[config.mk]
export PLATFORM = asap7
export DESIGN_NAME = audio_sample_stream_flat
export DESIGN_NICKNAME = d
export VERILOG_FILES = /design/src/rtl/audio_sample_stream_pkg.sv /design/src/rtl/audio_sample_stream_if.sv /design/src/rtl/audio_sample_stream_phase_acc.sv /design/src/rtl/audio_sample_stream.sv /design/src/flat_wrapper.sv
export SDC_FILE = /design/constraint.sdc
export NUM_CORES = 1
export LEC_CHECK = 0
export ABC_AREA = 1
export BUFFER_PORTS_ARGS = -buffer_cell BUFx4_ASAP7_75t_R
export CORE_UTILIZATION = 44
export CORNER = WC
export CTS_BUF_LIST = BUFx8_ASAP7_75t_R
export DETAILED_ROUTE_END_ITERATION = 8
export SYNTH_ARGS = -nofsm -noshare
export SYNTH_HDL_FRONTEND = slang
export SYNTH_SLANG_ARGS = --single-unit
[constraint.sdc]
# times in ps, capacitances in fF
create_clock -name clk -period 1080 [get_ports clk]
set_clock_uncertainty 5 [all_clocks]
set_input_delay 108 -clock clk [delete_from_list [all_inputs] [get_ports clk]]
set_output_delay 108 -clock clk [all_outputs]
set_load 10 [all_outputs]
[src/rtl/audio_sample_stream_pkg.sv]
// Shared constants and FSM state type for the audio sample streamer.
// Constants here are the defaults for the module parameters.
package audio_pkg;
    localparam int          MEM_SIZE     = 250000;
    localparam int          HEADER_BYTES = 44;
    localparam int          ADDR_W       = 18;
    localparam int          FRAC_W       = 4;
    localparam logic [7:0]  SILENCE      = 8'h80;

    typedef enum logic [1:0] {
        ST_IDLE    = 2'd0,
        ST_FETCH   = 2'd1,
        ST_WAIT    = 2'd2,
        ST_PRESENT = 2'd3
    } state_e;
endpackage

[src/rtl/audio_sample_stream_if.sv]
// ROM read port plus sample valid/ready handshake toward the PWM stage.
interface audio_sample_stream_if #(
    parameter int ADDR_W = audio_pkg::ADDR_W
);
    logic [ADDR_W-1:0] mem_addr;
    logic [7:0]        mem_rdata;
    logic [7:0]        sample_out;
    logic              sample_valid;
    logic              sample_ready;

    modport master (
        output mem_addr, sample_out, sample_valid,
        input  mem_rdata, sample_ready
    );
    modport slave (
        input  mem_addr, sample_out, sample_valid,
        output mem_rdata, sample_ready
    );
endinterface

[src/rtl/audio_sample_stream_phase_acc.sv]
// Fixed-point playback position: integer part addresses the ROM, 4 fraction bits
// allow non-integer speeds. Wraps back to the first byte after the WAV header.
module audio_phase_acc #(
    parameter int MEM_SIZE     = audio_pkg::MEM_SIZE,
    parameter int HEADER_BYTES = audio_pkg::HEADER_BYTES,
    parameter int ADDR_W       = audio_pkg::ADDR_W
) (
    input  logic              clk,
    input  logic              rst_n,
    input  logic              step,
    input  logic              clear,
    input  logic [7:0]        speed,
    output logic [ADDR_W-1:0] addr,
    output logic              wrap
);
    import audio_pkg::*;

    localparam int                POS_W = ADDR_W + FRAC_W;
    localparam logic [POS_W-1:0]  HOME  = {ADDR_W'(HEADER_BYTES), FRAC_W'(0)};
    localparam logic [ADDR_W:0]   LIMIT = (ADDR_W + 1)'(MEM_SIZE);

    logic [POS_W-1:0] pos_q, pos_d;
    logic [POS_W:0]   sum;

    // One guard bit on the sum so a large step near the end cannot alias low.
    always_comb begin
        sum   = {1'b0, pos_q} + {{(POS_W + 1 - 8){1'b0}}, speed};
        wrap  = step && !clear && (sum[POS_W:FRAC_W] >= LIMIT);
        pos_d = pos_q;
        if (clear || wrap)
            pos_d = HOME;
        else if (step)
            pos_d = sum[POS_W-1:0];
    end

    always_ff @(posedge clk or negedge rst_n) begin
        if (!rst_n) pos_q <= HOME;
        else        pos_q <= pos_d;
    end

    assign addr = pos_q[POS_W-1:FRAC_W];
endmodule

[src/rtl/audio_sample_stream.sv]
// Tick-driven ROM sample streamer: fetch one byte per accepted tick, present it
// on a valid/ready handshake, flag ticks that arrive while still busy.
module audio_sample_stream #(
    parameter int MEM_SIZE     = audio_pkg::MEM_SIZE,
    parameter int HEADER_BYTES = audio_pkg::HEADER_BYTES,
    parameter int ADDR_W       = audio_pkg::ADDR_W
) (
    input  logic                         clk,
    input  logic                         rst_n,
    input  logic                         enable,
    input  logic                         restart,
    input  logic [7:0]                   speed,
    input  logic                         sample_tick,
    output logic                         loop_pulse,
    output logic                         overrun,
    audio_sample_stream_if.master        bus
);
    import audio_pkg::*;

    state_e            state_q, state_d;
    logic [ADDR_W-1:0] mem_addr_q, mem_addr_d;
    logic [7:0]        sample_q, sample_d;
    logic              valid_q, valid_d;
    logic              overrun_q, overrun_d;
    logic              loop_q, loop_d;
    logic              step;
    logic              wrap;
    logic [ADDR_W-1:0] pos_addr;

    audio_phase_acc #(
        .MEM_SIZE     (MEM_SIZE),
        .HEADER_BYTES (HEADER_BYTES),
        .ADDR_W       (ADDR_W)
    ) u_acc (
        .clk   (clk),
        .rst_n (rst_n),
        .step  (step),
        .clear (restart),
        .speed (speed),
        .addr  (pos_addr),
        .wrap  (wrap)
    );

    always_comb begin
        state_d    = state_q;
        mem_addr_d = mem_addr_q;
        sample_d   = sample_q;
        valid_d    = valid_q;
        overrun_d  = overrun_q;
        step       = 1'b0;
        loop_d     = wrap;
        if (restart) begin
            // A tick coinciding with restart is simply dropped.
            state_d   = ST_IDLE;
            valid_d   = 1'b0;
            overrun_d = 1'b0;
        end else begin
            if (sample_tick && state_q != ST_IDLE)
                overrun_d = 1'b1;
            case (state_q)
                ST_IDLE: if (sample_tick && enable) begin
                    mem_addr_d = pos_addr;
                    step       = 1'b1;
                    state_d    = ST_FETCH;
                end
                ST_FETCH: state_d = ST_WAIT;
                ST_WAIT: begin
                    sample_d = bus.mem_rdata;
                    valid_d  = 1'b1;
                    state_d  = ST_PRESENT;
                end
                ST_PRESENT: if (bus.sample_ready) begin
                    valid_d = 1'b0;
                    state_d = ST_IDLE;
                end
                default: state_d = ST_IDLE;
            endcase
        end
    end

    always_ff @(posedge clk or negedge rst_n) begin
        if (!rst_n) begin
            state_q    <= ST_IDLE;
            mem_addr_q <= ADDR_W'(HEADER_BYTES);
            sample_q   <= SILENCE;
            valid_q    <= 1'b0;
            overrun_q  <= 1'b0;
            loop_q     <= 1'b0;
        end else begin
            state_q    <= state_d;
            mem_addr_q <= mem_addr_d;
            sample_q   <= sample_d;
            valid_q    <= valid_d;
            overrun_q  <= overrun_d;
            loop_q     <= loop_d;
        end
    end

    assign bus.mem_addr     = mem_addr_q;
    assign bus.sample_out   = sample_q;
    assign bus.sample_valid = valid_q;
    assign loop_pulse       = loop_q;
    assign overrun          = overrun_q;
endmodule

[src/flat_wrapper.sv]
// flat-port wrapper written by rule: the top's interface ports become plain ports
module audio_sample_stream_flat import audio_pkg::*;
#(
    parameter int MEM_SIZE     = audio_pkg::MEM_SIZE,
    parameter int HEADER_BYTES = audio_pkg::HEADER_BYTES,
    parameter int ADDR_W       = audio_pkg::ADDR_W
)
  (clk, rst_n, enable, restart, speed, sample_tick, loop_pulse, overrun, bus_mem_addr, bus_sample_out, bus_sample_valid, bus_mem_rdata, bus_sample_ready);
  audio_sample_stream_if #(.ADDR_W(ADDR_W)) bus_i ();
  input  logic clk;
  input  logic rst_n;
  input  logic enable;
  input  logic restart;
  input  logic [7:0] speed;
  input  logic sample_tick;
  output logic loop_pulse;
  output logic overrun;
  output wire logic [$bits(bus_i.mem_addr)-1:0] bus_mem_addr;
  output wire logic [$bits(bus_i.sample_out)-1:0] bus_sample_out;
  output wire logic [$bits(bus_i.sample_valid)-1:0] bus_sample_valid;
  input wire logic [$bits(bus_i.mem_rdata)-1:0] bus_mem_rdata;
  input wire logic [$bits(bus_i.sample_ready)-1:0] bus_sample_ready;
  assign bus_mem_addr = bus_i.mem_addr;
  assign bus_sample_out = bus_i.sample_out;
  assign bus_sample_valid = bus_i.sample_valid;
  assign bus_i.mem_rdata = bus_mem_rdata;
  assign bus_i.sample_ready = bus_sample_ready;
  audio_sample_stream #(.MEM_SIZE(MEM_SIZE), .HEADER_BYTES(HEADER_BYTES), .ADDR_W(ADDR_W)) u_core (.clk(clk), .rst_n(rst_n), .enable(enable), .restart(restart), .speed(speed), .sample_tick(sample_tick), .loop_pulse(loop_pulse), .overrun(overrun), .bus(bus_i));
endmodule
# After elaboration in Yosys (flattened, before gate mapping)
# Cells that the tools add are included.
classes:
  add_sub_neg: 1
  magnitude_cmp: 1
  n_eq_ne: 5
  n_mux: 14
  bitwise: 1
  reduce_logical: 15
op_table:
  columns: ["op", "n"]
  rows:
  - ["2-to-1 mux 22 bit", 2]
  - ["adder 22 x 8 -> 23 bit", 1]
  - ["greater-or-equal comparator 19 x 18 -> 1 bit (second input constant)", 1]
  - ["case mux 2 bit (4 select lines)", 1]
  - ["2-to-1 mux 1 bit", 7]
  - ["2-to-1 mux 2 bit", 3]
  - ["AND reduction 2 bit", 3]
  - ["nonzero test 2 bit", 3]
  - ["== test 2 bit (second input constant)", 2]
  - ["logical AND 1 bit", 4]
  - ["!= test 3 x 2 -> 1 bit (second input constant)", 1]
  - ["!= test 3 bit (second input constant)", 1]
  - ["AND reduction 3 bit", 1]
  - ["nonzero test 3 bit", 1]
  - ["== test 2 x 1 -> 1 bit (second input constant)", 1]
  - ["zero test 2 bit", 1]
  - ["case mux 1 bit (2 select lines)", 1]
  - ["zero test 1 bit", 1]
  - ["logical OR 1 bit", 1]
  - ["inverter 1 bit", 1]
totals:
  regBits: 53
  inputBits: 22
  word_cells: 44

# Longest topological paths before layout
# Gate-level depths: netlist (run 1).
logic_depth:
  word_depth: 8
  depth_mapped: 18

# Cells and area by module
# From an unflattened synthesis (run 1), not the netlist that was laid out.
unflattened:
  cells_unflattened: 462
  hier_area_um2: 58.510
modules_own_cells:
  columns: ["mod", "instances", "cells_per_inst", "area_each_um2", "seq_area_each_um2"]
  rows:
  - ["audio_phase_acc", 1, 291, 34.205, 8.340]
  - ["audio_sample_stream", 1, 171, 24.305, 11.751]

# Worst setup path before layout (run 1)
# OpenSTA, ideal clock, no wires.
synth_timing:
  path_type: "input-to-reg"
  from: "input speed[0]"
  to: "register u_core.u_acc.pos_q[12]"
  setup_ps: 36.9
  arrival_time_ps: 655.8
  required_time_ps: 1038.1
  setup_slack_ps: 382.3
  path_stages: 17
  n_path_buf: 1
  cell_sequence: "INVx1 -> NOR2x1 -> FAx1 -> INVx1 -> OAI21x1 -> AOI21x1 -> AOI21x1 -> OAI21x1 -> NAND2x2 -> XOR2x2 -> NOR2x1 -> NAND2x1 -> NOR2x1 -> OAI21x1 -> NAND2x2 -> BUFx12f -> OAI21x1"
synth_between:
  elab_chain_cells: 5
  elab_cells_between_ends: 7
synth_lines:
  columns: ["element", "line_no", "rtl"]
  rows:
  - ["start: declaration", "flat_wrapper.sv:14", "input logic [7:0] speed;"]
  - ["adder 22 x 8 -> 23 bit (*)", "audio_sample_stream_phase_acc.sv:27", "sum = {1'b0, pos_q} + {{(POS_W + 1 - 8){1'b0}}, speed};"]
  - ["greater-or-equal comparator 19 x 18 -> 1 bit", "audio_sample_stream_phase_acc.sv:28", "wrap = step && !clear && (sum[POS_W:FRAC_W] >= LIMIT);"]
  - ["logical AND 1 bit", "audio_sample_stream_phase_acc.sv:28", null]
  - ["logical OR 1 bit", "audio_sample_stream_phase_acc.sv:30", "if (clear || wrap)"]
  - ["2-to-1 mux 22 bit / nonzero test 2 bit (equally long branches)", null, null]
  - ["end signal: assignment", "audio_sample_stream_phase_acc.sv:38", "else pos_q <= pos_d;"]
  - ["end: declaration", "audio_sample_stream_phase_acc.sv:22", "logic [POS_W-1:0] pos_q, pos_d;"]
# Every way passes the cells marked *; elsewhere a longest branch is shown, timed or not. The select of a mux whose other input is x is not followed.
# A chain may end at the register's enable or synchronous reset.

# Worst setup path after layout (run 1)
layout_timing:
  from: "register u_core.u_acc.pos_q[1]"
  to: "register u_core.u_acc.pos_q[3]"
layout_between:
  elab_chain_cells: 5
  elab_cells_between_ends: 7
layout_lines:
  columns: ["element", "line_no"]
  rows:
  - ["adder 22 x 8 -> 23 bit (*)", "audio_sample_stream_phase_acc.sv:27"]
  - ["greater-or-equal comparator 19 x 18 -> 1 bit", "audio_sample_stream_phase_acc.sv:28"]
  - ["logical AND 1 bit", "audio_sample_stream_phase_acc.sv:28"]
  - ["logical OR 1 bit", "audio_sample_stream_phase_acc.sv:30"]
  - ["2-to-1 mux 22 bit / nonzero test 2 bit (equally long branches)", null]
# Marks and branches as above.

==> flow_metrics.py, run 1 <==
metrics = {
    "outcome": {
        "outcome": "finished, final reports clean",
    },
    "global_routing": {
        "overflow": 0,
        "grt_max_degree": 54,
        "grt_pass1_vias": 3614,
        "grt_util_m2_pct": 17.2,
        "grt_pass1_wl_um": 1710,
        "m3_usage_pct": 15.4,
        "grt_usage_pct": 7.59,
        "grt_busiest_layer": "M2",
        "use_m4_pct": 2.26,
    },
    "routing": {
        "routed_via_density": 6.21,
        "drc": 0,
        "vias": 3738,
        "first_pass_iters": 4,
        "wirelength_um": 1030,
        "first_iter_violations": 41,
        "ant_nets": 0,
        "wl_per_cell_um": 1.71,
    },
    "placed_design": {
        "port_buffers": 50,
        "dpl_cell_area_um2": 62.9,
        "dpl.cell_count": 594,
        "place.gp.congestion": 0.569,
        "hpwl_um": 791,
    },
    "synth": {
        "synthAdderAreaFrac_pct": 0.375,
        "syn_avg_cell_area_um2": 0.128,
        "synthCells": 424,
        "yosysSeqAreaShare_pct": 37.0,
        "ys_seq_elements": 53,
        "yosys.area_share.simple_pct": 26.3,
        "synthTopCellsByArea": "DFFASRHQNx1, NOR2x1, XOR2x2, AO21x1, INVx1",
        "synth_warnings": 1,
        "synth_top_area_share_pct": 37.0,
        "synth_top_area_cell": "DFFASRHQNx1",
        "syn_area_um2": 54.4,
        "yosys_most_used_dff": "DFFASRHQNx1",
        "async_reset_ff_share_pct": 100,
        "synth_cell_type_count": 29,
        "synth-xor-area-share_pct": 7.96,
        "synth-compound-area-share_pct": 20.3,
        "synth_comb_area_leader": "simple AND/OR/NAND/NOR gates",
    },
    "clocking": {
        "cts-root-buf": "BUFx8",
        "numCtsBuffers": 5,
        "cts_setup_buffers": 0,
        "clk_path_buf_depth": 2,
        "cts_hold_buf": 0,
        "clk_latency_ps": 73,
        "cts_resized": 0,
        "cts_htree_levels": 2,
        "clk_pin_slew_worst_paths_ps": 28,
        "cts_sinks": 53,
        "cts_tree": "built",
    },
    "power": {
        "combPwrFrac_pct": 51.5,
        "power_density_nw_per_um2": 2530,
        "power_mw": 0.162,
        "intPower_mw": 0.0886,
        "p_sw_mw": 0.0726,
        "p_leak_nw": 659,
        "p_clk_share_pct": 17.3,
        "p_sw_share_pct": 44.9,
        "irDropWorstVdd_mv": 2.35,
        "seqPwrFrac_pct": 31.2,
    },
    "timing": {
        "slew_violations": 0,
        "min_period_over_period_pct": 68.5,
        "tightest_slew_ps": 249,
        "clock.fmax_ghz": 1.35,
        "period_needed_ps": 739,
        "rsz0062_at_grt": "no",
        "fin_tns_setup_ps": 0,
        "slew_headroom_pct": 22.2,
        "final-setup-viol-count": 0,
        "hold_violations": 0,
    },
    "critical_path": {
        "arrival_ps": 775,
        "timing.rr.start": "u_core.u_acc.pos_q[1]",
        "crit_path_max_fanout": 17,
        "worstSetupStartpointType": "register",
        "r2r_setup_slack_ps": 341,
        "worstSetupPathType": "register to register",
        "required_ps": 1116,
        "end_kind": "register",
        "startpoint": "u_core.u_acc.pos_q[1]",
        "worstReg2RegEnd": "u_core.u_acc.pos_q[3]",
        "ff2ff_path_depth": 15,
    },
    "floorplanning": {
        "fp.coreArea_um2": 120,
        "fp.dieW_um": 13.1,
        "io_pins": 51,
        "rows": 40,
        "fp.dieH_um": 13.1,
        "dieArea_um2": 172,
        "start_util_pct": 45.5,
    },
    "layout": {
        "syn_to_final_growth_pct": 17.7,
        "final_cells": 602,
        "drive_gt1_share_pct": 24.3,
        "num_antenna_cells": 0,
        "fin_area_um2": 64.0,
        "nNetsFinal": 544,
    },
    "worst_hold_path": {
        "hold_class": "primary input to asynchronous set/reset pin",
    },
    "flow_run": {
        "maxCapViolCount": 0,
    },
}
==> routing by layer <==
layer  vias to the layer above  wire length [um]
M4                          35                62
M5                           0                34
M1                        1470                 -
M6                           0                 0
M7                           -                 0
M3                         152               512
M2                        2081               420
==> power groups by stage <==
stage	Clock [mW]	Combinational, mW	Sequential, mW
floorplan	0	0.0672	0.0506
global placement	0	0.0836	0.0514
detailed placement	0	0.0838	0.0515
CTS	0.0287	0.0840	0.0507
global route	0.0302	0.0870	0.0512
finish	0.0280	0.0834	0.0506
==> cell type report <==
class | instances | area [um^2]
timing repair buffer | 51 | 5.18
multi-input combinational | 285 | 29.9
inverter | 72 | 3.15
sequential | 53 | 20.1
tie | 53 | 2.32
tap | 80 | 2.33
clock inverter | 3 | 0.175
fill | 684 | 55.6
clock buffer | 5 | 0.875
==> per-stage QoR <==
stage                     utilization [%]  setup WS (ps)  hold slack [ps]
after global placement               52.6            312             96.6
after floorplan                         -            382             60.2
after CTS                            53.5            335             69.7
after global routing                 53.5            303             68.0
after detailed placement             52.6            299             96.4
final                                53.5            341             71.0
==> synth_stat cells, types with 2 or more instances <==
cell         number
OA21x2           11
OAI21x1          24
NOR2x2            6
XOR2x2           23
AO21x1           39
DFFASRHQNx1      53
BUFx2            11
NAND2x2           4
NAND3x1           4
AND2x2           20
XNOR2x2           4
NAND2x1          32
AND3x1           23
NOR2x1           56
INVx1            72
AOI21x1          26
OR3x1             3
AOI22x1           2
==> worst max-delay path, stage by stage, from the launching register on <==
cell and delay, ps:
DFFASRHQNx1 113, INVx1 40, FAx1 49, INVx1 30, OAI21x1 21, AOI21x1 40
AOI21x1 34, OAI21x1 59, NAND2x2 35, XOR2x2 64, NOR2x1 21, NAND2x1 23
NOR2x1 26, OAI21x1 33, NAND2x2 73, OAI21x1 34
==> worst max path at each step <==
stage                             endpoint  cells past startpoint  slack, ps
floorplan           u_core.u_acc.pos_q[12]                     17        382
global placement     u_core.u_acc.pos_q[3]                     18        312
detailed placement  u_core.u_acc.pos_q[16]                     17        299
CTS                  u_core.u_acc.pos_q[3]                     15        335
global route         u_core.u_acc.pos_q[4]                     15        303
finish               u_core.u_acc.pos_q[3]                     15        341
==> cells by family after synthesis <==
family,Yosys count
and+or+nand+nor,152
AOI/OAI and AO/OA,105
buffers and inverters,85
DFF,53
xor gates and xnor gates,27
adders and majority gates,1
other,1
==> placed cells by master (no fill, tap or decap) <==
| master | n |
|---|---|
| AND2x2 | 20 |
| AND3x1 | 23 |
| AND4x1 | 1 |
| AND5x1 | 1 |
| AO21x1 | 39 |
| AO22x1 | 1 |
| AOI21x1 | 26 |
| AOI22x1 | 2 |
| BUFx2 | 1 |
| BUFx4 | 50 |
| BUFx8 | 5 |
| DFFASRHQNx1 | 53 |
| FAx1 | 1 |
| INVx1 | 74 |
| INVx4 | 1 |
| NAND2x1 | 32 |
| NAND2x2 | 4 |
| NAND3x1 | 4 |
| NOR2x1 | 56 |
| NOR2x2 | 6 |
| NOR3x1 | 1 |
| OA211x2 | 1 |
| OA21x2 | 11 |
| OAI21x1 | 24 |
| OAI22x1 | 1 |
| OR2x2 | 1 |
| OR3x1 | 3 |
| TIEHIx1 | 53 |
| XNOR2x2 | 4 |
| XOR2x2 | 23 |
==> flip-flops by register name, indices dropped and copies added (netlist names) <==
signal	flops
u_core.bus.sample_valid	1
u_core.bus.sample_out	8
u_core.loop_pulse	1
u_core.overrun	1
u_core.state_q	2
u_core.u_acc.pos_q	22
u_core.bus.mem_addr	18
Power figures use the tool's default switching activity.
==> inputs of run 2 (changes only) <==
- ABC_AREA: 1 -> 0
- PLACE_DENSITY: unset -> 0.65
- clock period: 1080 -> 690 ps (I/O delays scaled with it)
==> flow_metrics.py, run 2 <==
metrics = {
    "layout": {
        "mostFrequentLayoutCell": "INVx1",
        "syn_to_final_growth_pct": 22.7,
        "nNetsFinal": 498,
        "largest_register": "u_core.u_acc.pos_q",
        "final_cell_mix": "INVx1, DFFASRHQNx1, TIEHIx1",
        "drive_gt1_share_pct": 35.9,
        "utilization_pct": 55.5,
        "num_antenna_cells": 0,
        "final_cells": 552,
        "largest_reg_flops": 22,
    },
    "routing": {
        "wirelength_um": 937,
        "vias": 3520,
        "drc": 0,
        "first_pass_iters": 4,
        "wl_m2_um": 363,
        "m3WireLength_um": 473,
        "routed_via_density": 6.38,
        "wl_per_cell_um": 1.70,
        "ant_nets": 0,
        "wl_m4_um": 67,
        "first_iter_violations": 97,
    },
    "critical_path": {
        "cp_num_buf_inv": 3,
        "worstSetupStartpointType": "register",
        "startpoint": "u_core.u_acc.pos_q[0]",
        "slowest_delay_ps": 98,
        "cpMaxStageDelayCell": "DFFASRHQNx1",
        "crit_path_max_fanout": 6,
        "timing.rr.start": "u_core.u_acc.pos_q[0]",
        "arrival_ps": 708,
        "worstSetupPathType": "register to register",
        "critPathTopFamily": "simple AND/OR/NAND/NOR gates",
        "path_cells": "INVx1, AND2x2, FAx1, INVx1, MAJx2, MAJx2, AOI21x1, OR3x2, XNOR2x2, AND4x1, NOR3x1, BUFx3, AO221x1, AOI22x1",
        "required_ps": 723,
        "end_kind": "register",
    },
    "global_routing": {
        "grt_usage_pct": 7.67,
        "grt_pass1_vias": 3415,
        "overflow": 0,
        "grt_pass1_wl_um": 1550,
        "grt_max_degree": 54,
    },
    "synth": {
        "async_reset_ff_share_pct": 100,
        "yosys_most_used_dff": "DFFASRHQNx1",
        "ys_seq_elements": 53,
        "syn_avg_cell_area_um2": 0.134,
        "synth.most_common_cell": "INVx1",
        "synth_warnings": 1,
        "synth_top_area_share_pct": 41.6,
        "netlist_top_cells_count": "INVx1, DFFASRHQNx1, AND2x2, OA21x2, AO21x1",
        "syn_area_um2": 48.3,
        "synthCells": 361,
        "synth_cell_type_count": 37,
        "synth_top_area_cell": "DFFASRHQNx1",
        "synthTopCellsByArea": "DFFASRHQNx1, OA21x2, AND2x2, INVx1, AO21x1",
        "yosysSeqAreaShare_pct": 41.6,
    },
    "clocking": {
        "cts_sinks": 53,
        "clk_path_buf_depth": 2,
        "cts_tree": "built",
        "cts-root-buf": "BUFx8",
        "clk_latency_ps": 71,
        "clk_pin_slew_worst_paths_ps": 29,
        "numCtsBuffers": 5,
        "cts_htree_levels": 2,
    },
    "worst_hold_path": {
        "hold_class": "primary input to register",
        "hp-start": "restart",
    },
    "placed_design": {
        "pre_cts_ws_ps": 2.35,
        "port_buffers": 50,
        "place.gp.congestion": 0.564,
        "hpwl_um": 692,
        "dpl.cell_count": 541,
    },
    "timing": {
        "final-setup-viol-count": 0,
        "clock.fmax_ghz": 1.48,
        "slew_violations": 0,
        "hold_violations": 0,
        "slew_headroom_pct": 35.9,
        "fin_ws_ps": 14.1,
        "rsz0062_at_grt": "yes",
        "min_period_over_period_pct": 98.0,
        "fin_tns_setup_ps": 0,
        "period_needed_ps": 676,
        "tightest_slew_ps": 205,
    },
    "floorplanning": {
        "rows": 38,
        "start_util_pct": 45.2,
        "dieArea_um2": 156,
        "io_pins": 51,
        "fp.dieW_um": 12.5,
        "fp.coreArea_um2": 107,
        "fp.dieH_um": 12.5,
    },
    "flow_run": {
        "maxCapViolCount": 0,
    },
    "power": {
        "power_density_nw_per_um2": 5010,
        "irDropWorstVdd_mv": 2.20,
        "p_leak_nw": 601,
    },
    "outcome": {
        "outcome": "finished, final reports clean",
    },
}
## run 2: cell count changes in the layout (fill, tap and decap cells not counted), sizes merged, moves of 9 or more
cell,previous run,this run
XNOR2,4,14
AND2,20,29
OR3,3,20
XOR2,23,4
NOR2,62,21
AO21,39,23
AOI21,26,2
AND3,23,14
BUF,56,78
NAND2,36,21
OA21,11,26
INV,75,60
OAI21,24,7
## run 2: final cells by class
type                       count  area, um^2
fill                         579        47.6
multi-input combinational    232        24.3
inverter                      57        2.51
clock buffer                   5       0.875
clock inverter                 3       0.175
tap                           76        2.22
timing repair buffer          73        6.82
tie                           53        2.32
sequential                    53        20.1
## run 2: what timing repair did
action,CTS,global route
hold buffers,0,0
setup buffers,0,2
gates resized for setup,0,3
setup endpoints to repair,0,23
## run 2: worst register-to-register path: stages, from the launching register on
cell	delay, ps
DFFASRHQNx1	98
INVx1	25
AND2x2	36
FAx1	28
INVx1	23
MAJx2	38
MAJx2	40
AOI21x1	27
OR3x2	73
XNOR2x2	50
AND4x1	51
NOR3x1	30
BUFx3	42
AO221x1	52
AOI22x1	22
## run 2: per-layer routing
layer / track usage [%] / share of wire (%)
M6: 0 / 0
M2: 17.5 / 39
M4: 1.96 / 7.2
M3: 15.6 / 50
M5: 2.49 / 3.4
M7: 0 / 0
## run 2: report_power, final
part | internal (mW) | total [mW] | switching [mW] | leakage, nW
clock | 0.0204 | 0.0435 | 0.0231 | 18.6
sequential | 0.0809 | 0.0914 | 0.0103 | 119
combinational | 0.0678 | 0.162 | 0.0941 | 464
total | 0.169 | 0.297 | 0.127 | 601
## run 2: cell families after synthesis
logic type      synth area share (%)
compound gates                  20.3
xor+xnor                        6.03
fa+ha+maj                      0.965
buf+inv                         8.23
flops                           41.6
other cells                   0.0905
simple gates                    22.9
## run 2: worst paths after layout
path | end | slack, ps | cells after the start
min in group asynchronous | u_core.bus.mem_addr[6] | 34 | 1
min reg2reg | u_core.bus.mem_addr[17] | 100 | 2
max in group asynchronous | u_core.bus.mem_addr[2] | 547 | 1
max | u_core.u_acc.pos_q[6] | 14 | 14
min | u_core.bus.sample_valid | 32 | 2
max reg2reg | u_core.u_acc.pos_q[6] | 14 | 14
## run 2: through the flow
stage	instance area [um^2]	total power [mW]	hold WS, ps
after detailed placement	58.0	0.254	100
after floorplan	50.6	0.216	21.2
after CTS	59.0	0.298	31.6
after global placement	58.0	0.253	99.6
final	59.3	0.297	31.6
after global routing	59.3	0.308	29.7
==> inputs of run 3 (changes only) <==
- CTS_BUF_LIST: BUFx8_ASAP7_75t_R -> unset
- clock period: 690 -> 740 ps (I/O delays scaled with it)
==> flow_metrics.py, run 3 (synthesis gave the netlist of run 2 again) <==
metrics = {
    "placed_design": {
        "dpl.cell_count": 528,
        "hpwl_um": 664,
        "port_buffers": 50,
        "place.gp.congestion": 0.538,
    },
    "critical_path": {
        "crit_path_max_fanout": 6,
        "path_cells": "INVx1, AND2x2, FAx1, INVx1, MAJx2, MAJx2, AOI21x1, BUFx3, OR3x1, AO32x1, AND4x1, NOR3x1, BUFx2, AO221x1, AOI22x1",
        "arrival_ps": 769,
        "required_ps": 796,
        "worstSetupPathType": "register to register",
        "end_kind": "register",
        "cpMaxStageDelayCell": "DFFASRHQNx1",
        "slowest_delay_ps": 109,
        "worstSetupStartpointType": "register",
    },
    "timing": {
        "min_period_over_period_pct": 96.4,
        "clock.fmax_ghz": 1.40,
        "worst_hold_slack_ps": 4.47,
        "slew_violations": 0,
        "slew_headroom_pct": 32.5,
        "rsz0062_at_grt": "no",
        "hold_violations": 0,
        "fin_tns_setup_ps": 0,
        "final-setup-viol-count": 0,
        "tightest_slew_ps": 216,
        "period_needed_ps": 713,
    },
    "clocking": {
        "cts-root-buf": "BUFx2",
        "cts_htree_levels": 2,
        "cts_sinks": 53,
        "clk_path_buf_depth": 2,
        "numCtsBuffers": 5,
        "clk_pin_slew_worst_paths_ps": 77,
        "clk_latency_ps": 91,
        "cts_tree": "built",
    },
    "layout": {
        "syn_to_final_growth_pct": 20.3,
        "largest_register": "u_core.u_acc.pos_q",
        "largest_reg_flops": 22,
        "nNetsFinal": 487,
        "mostFrequentLayoutCell": "INVx1",
        "drive_gt1_share_pct": 34.8,
        "fillers": 603,
        "final_cell_mix": "INVx1, DFFASRHQNx1, TIEHIx1",
        "num_antenna_cells": 0,
        "final_cells": 541,
    },
    "power": {
        "power_mw": 0.265,
        "irDropWorstVdd_mv": 2.08,
        "p_leak_nw": 576,
        "power_density_nw_per_um2": 4550,
    },
    "global_routing": {
        "grt_pass1_wl_um": 1440,
        "overflow": 0,
        "grt_pass1_vias": 3174,
        "grt_max_degree": 54,
        "grt_usage_pct": 7.23,
    },
    "floorplanning": {
        "fp.dieH_um": 12.5,
        "start_util_pct": 45.2,
        "fp.coreArea_um2": 107,
        "rows": 38,
        "fp.dieW_um": 12.5,
        "dieArea_um2": 156,
        "io_pins": 51,
    },
    "routing": {
        "wl_m4_um": 75,
        "wirelength_um": 895,
        "vias": 3451,
        "first_pass_iters": 3,
        "ant_nets": 0,
        "wl_m2_um": 345,
        "wl_per_cell_um": 1.65,
        "m3WireLength_um": 440,
        "routed_via_density": 6.38,
        "first_iter_violations": 93,
        "drc": 0,
    },
    "worst_hold_path": {
        "hold_class": "primary input to asynchronous set/reset pin",
    },
    "flow_run": {
        "maxCapViolCount": 0,
    },
    "outcome": {
        "outcome": "finished, final reports clean",
    },
}
-- run 3: per-layer routing --
metal | track usage, % | vias to the layer above | part of all wire, %
M5 | 2.33 | 0 | 3.8
M4 | 2.23 | 41 | 8.4
M3 | 14.5 | 186 | 49
M2 | 16.4 | 1881 | 39
M1 | - | 1343 | -
M6 | 0 | 0 | 0
M7 | 0 | - | 0
-- run 3: area by class of cell --
cell class | count | area [um^2] | share of cell area, %
tap | 76 | 2.22 | 3.81
clock inverter | 1 | 0.0729 | 0.125
inverter | 57 | 2.51 | 4.31
tie | 53 | 2.32 | 3.99
multi-input combinational | 232 | 24.3 | 41.9
clock buffer | 7 | 0.612 | 1.05
timing repair buffer | 62 | 5.99 | 10.3
sequential | 53 | 20.1 | 34.6
-- run 3: final timing paths --
| check | start | depth (start not counted) | slack (ps) | end |
|---|---|---|---|---|
| max | u_core.u_acc.pos_q[0] | 15 | 27 | u_core.u_acc.pos_q[6] |
| min | rst_n | 1 | 4 | u_core.u_acc.pos_q[5] |
| max reg2reg | u_core.u_acc.pos_q[0] | 15 | 27 | u_core.u_acc.pos_q[6] |
| min reg2reg | u_core.bus.sample_valid | 3 | 98 | u_core.bus.sample_valid |
| max in group asynchronous | rst_n | 1 | 615 | u_core.bus.mem_addr[2] |
| min in group clk | bus_mem_rdata[4] | 2 | 10 | u_core.bus.sample_out[4] |
-- run 3: what timing repair did --
item	in CTS	in global routing
gates resized for setup	0	1
setup buffers	0	3
setup endpoints to repair	0	21
hold endpoints to repair	0	2
hold buffers	0	1
-- run 3: metrics by stage --
stage | cell area [um^2] | util [%] | setup slack [ps]
6_report | 58.1 | 54.4 | 26.5
5_1_grt | 58.1 | 54.4 | 2.23
4_1_cts | 57.7 | 54.0 | 6.62
3_5_place_dp | 57.1 | 53.4 | 17.3
3_3_place_gp | 57.1 | 53.4 | 29.2
2_1_floorplan | 50.6 | - | 16.8
-- run 3: worst max-delay path: cells and delay by family, from the launching register on --
kind / cells / cell delay, ps
AOI/OAI and AO/OA: 4 / 146
adders and majority gates: 3 / 142
buffers and inverters: 4 / 140
DFF: 1 / 109
and+or+nand+nor: 4 / 141
-- run 3: where the power goes --
group / switching [mW] / internal, mW / leakage, nW
clock: 0.0207 / 0.0106 / 10.0
combinational: 0.0862 / 0.0615 / 446
sequential: 0.0103 / 0.0750 / 119
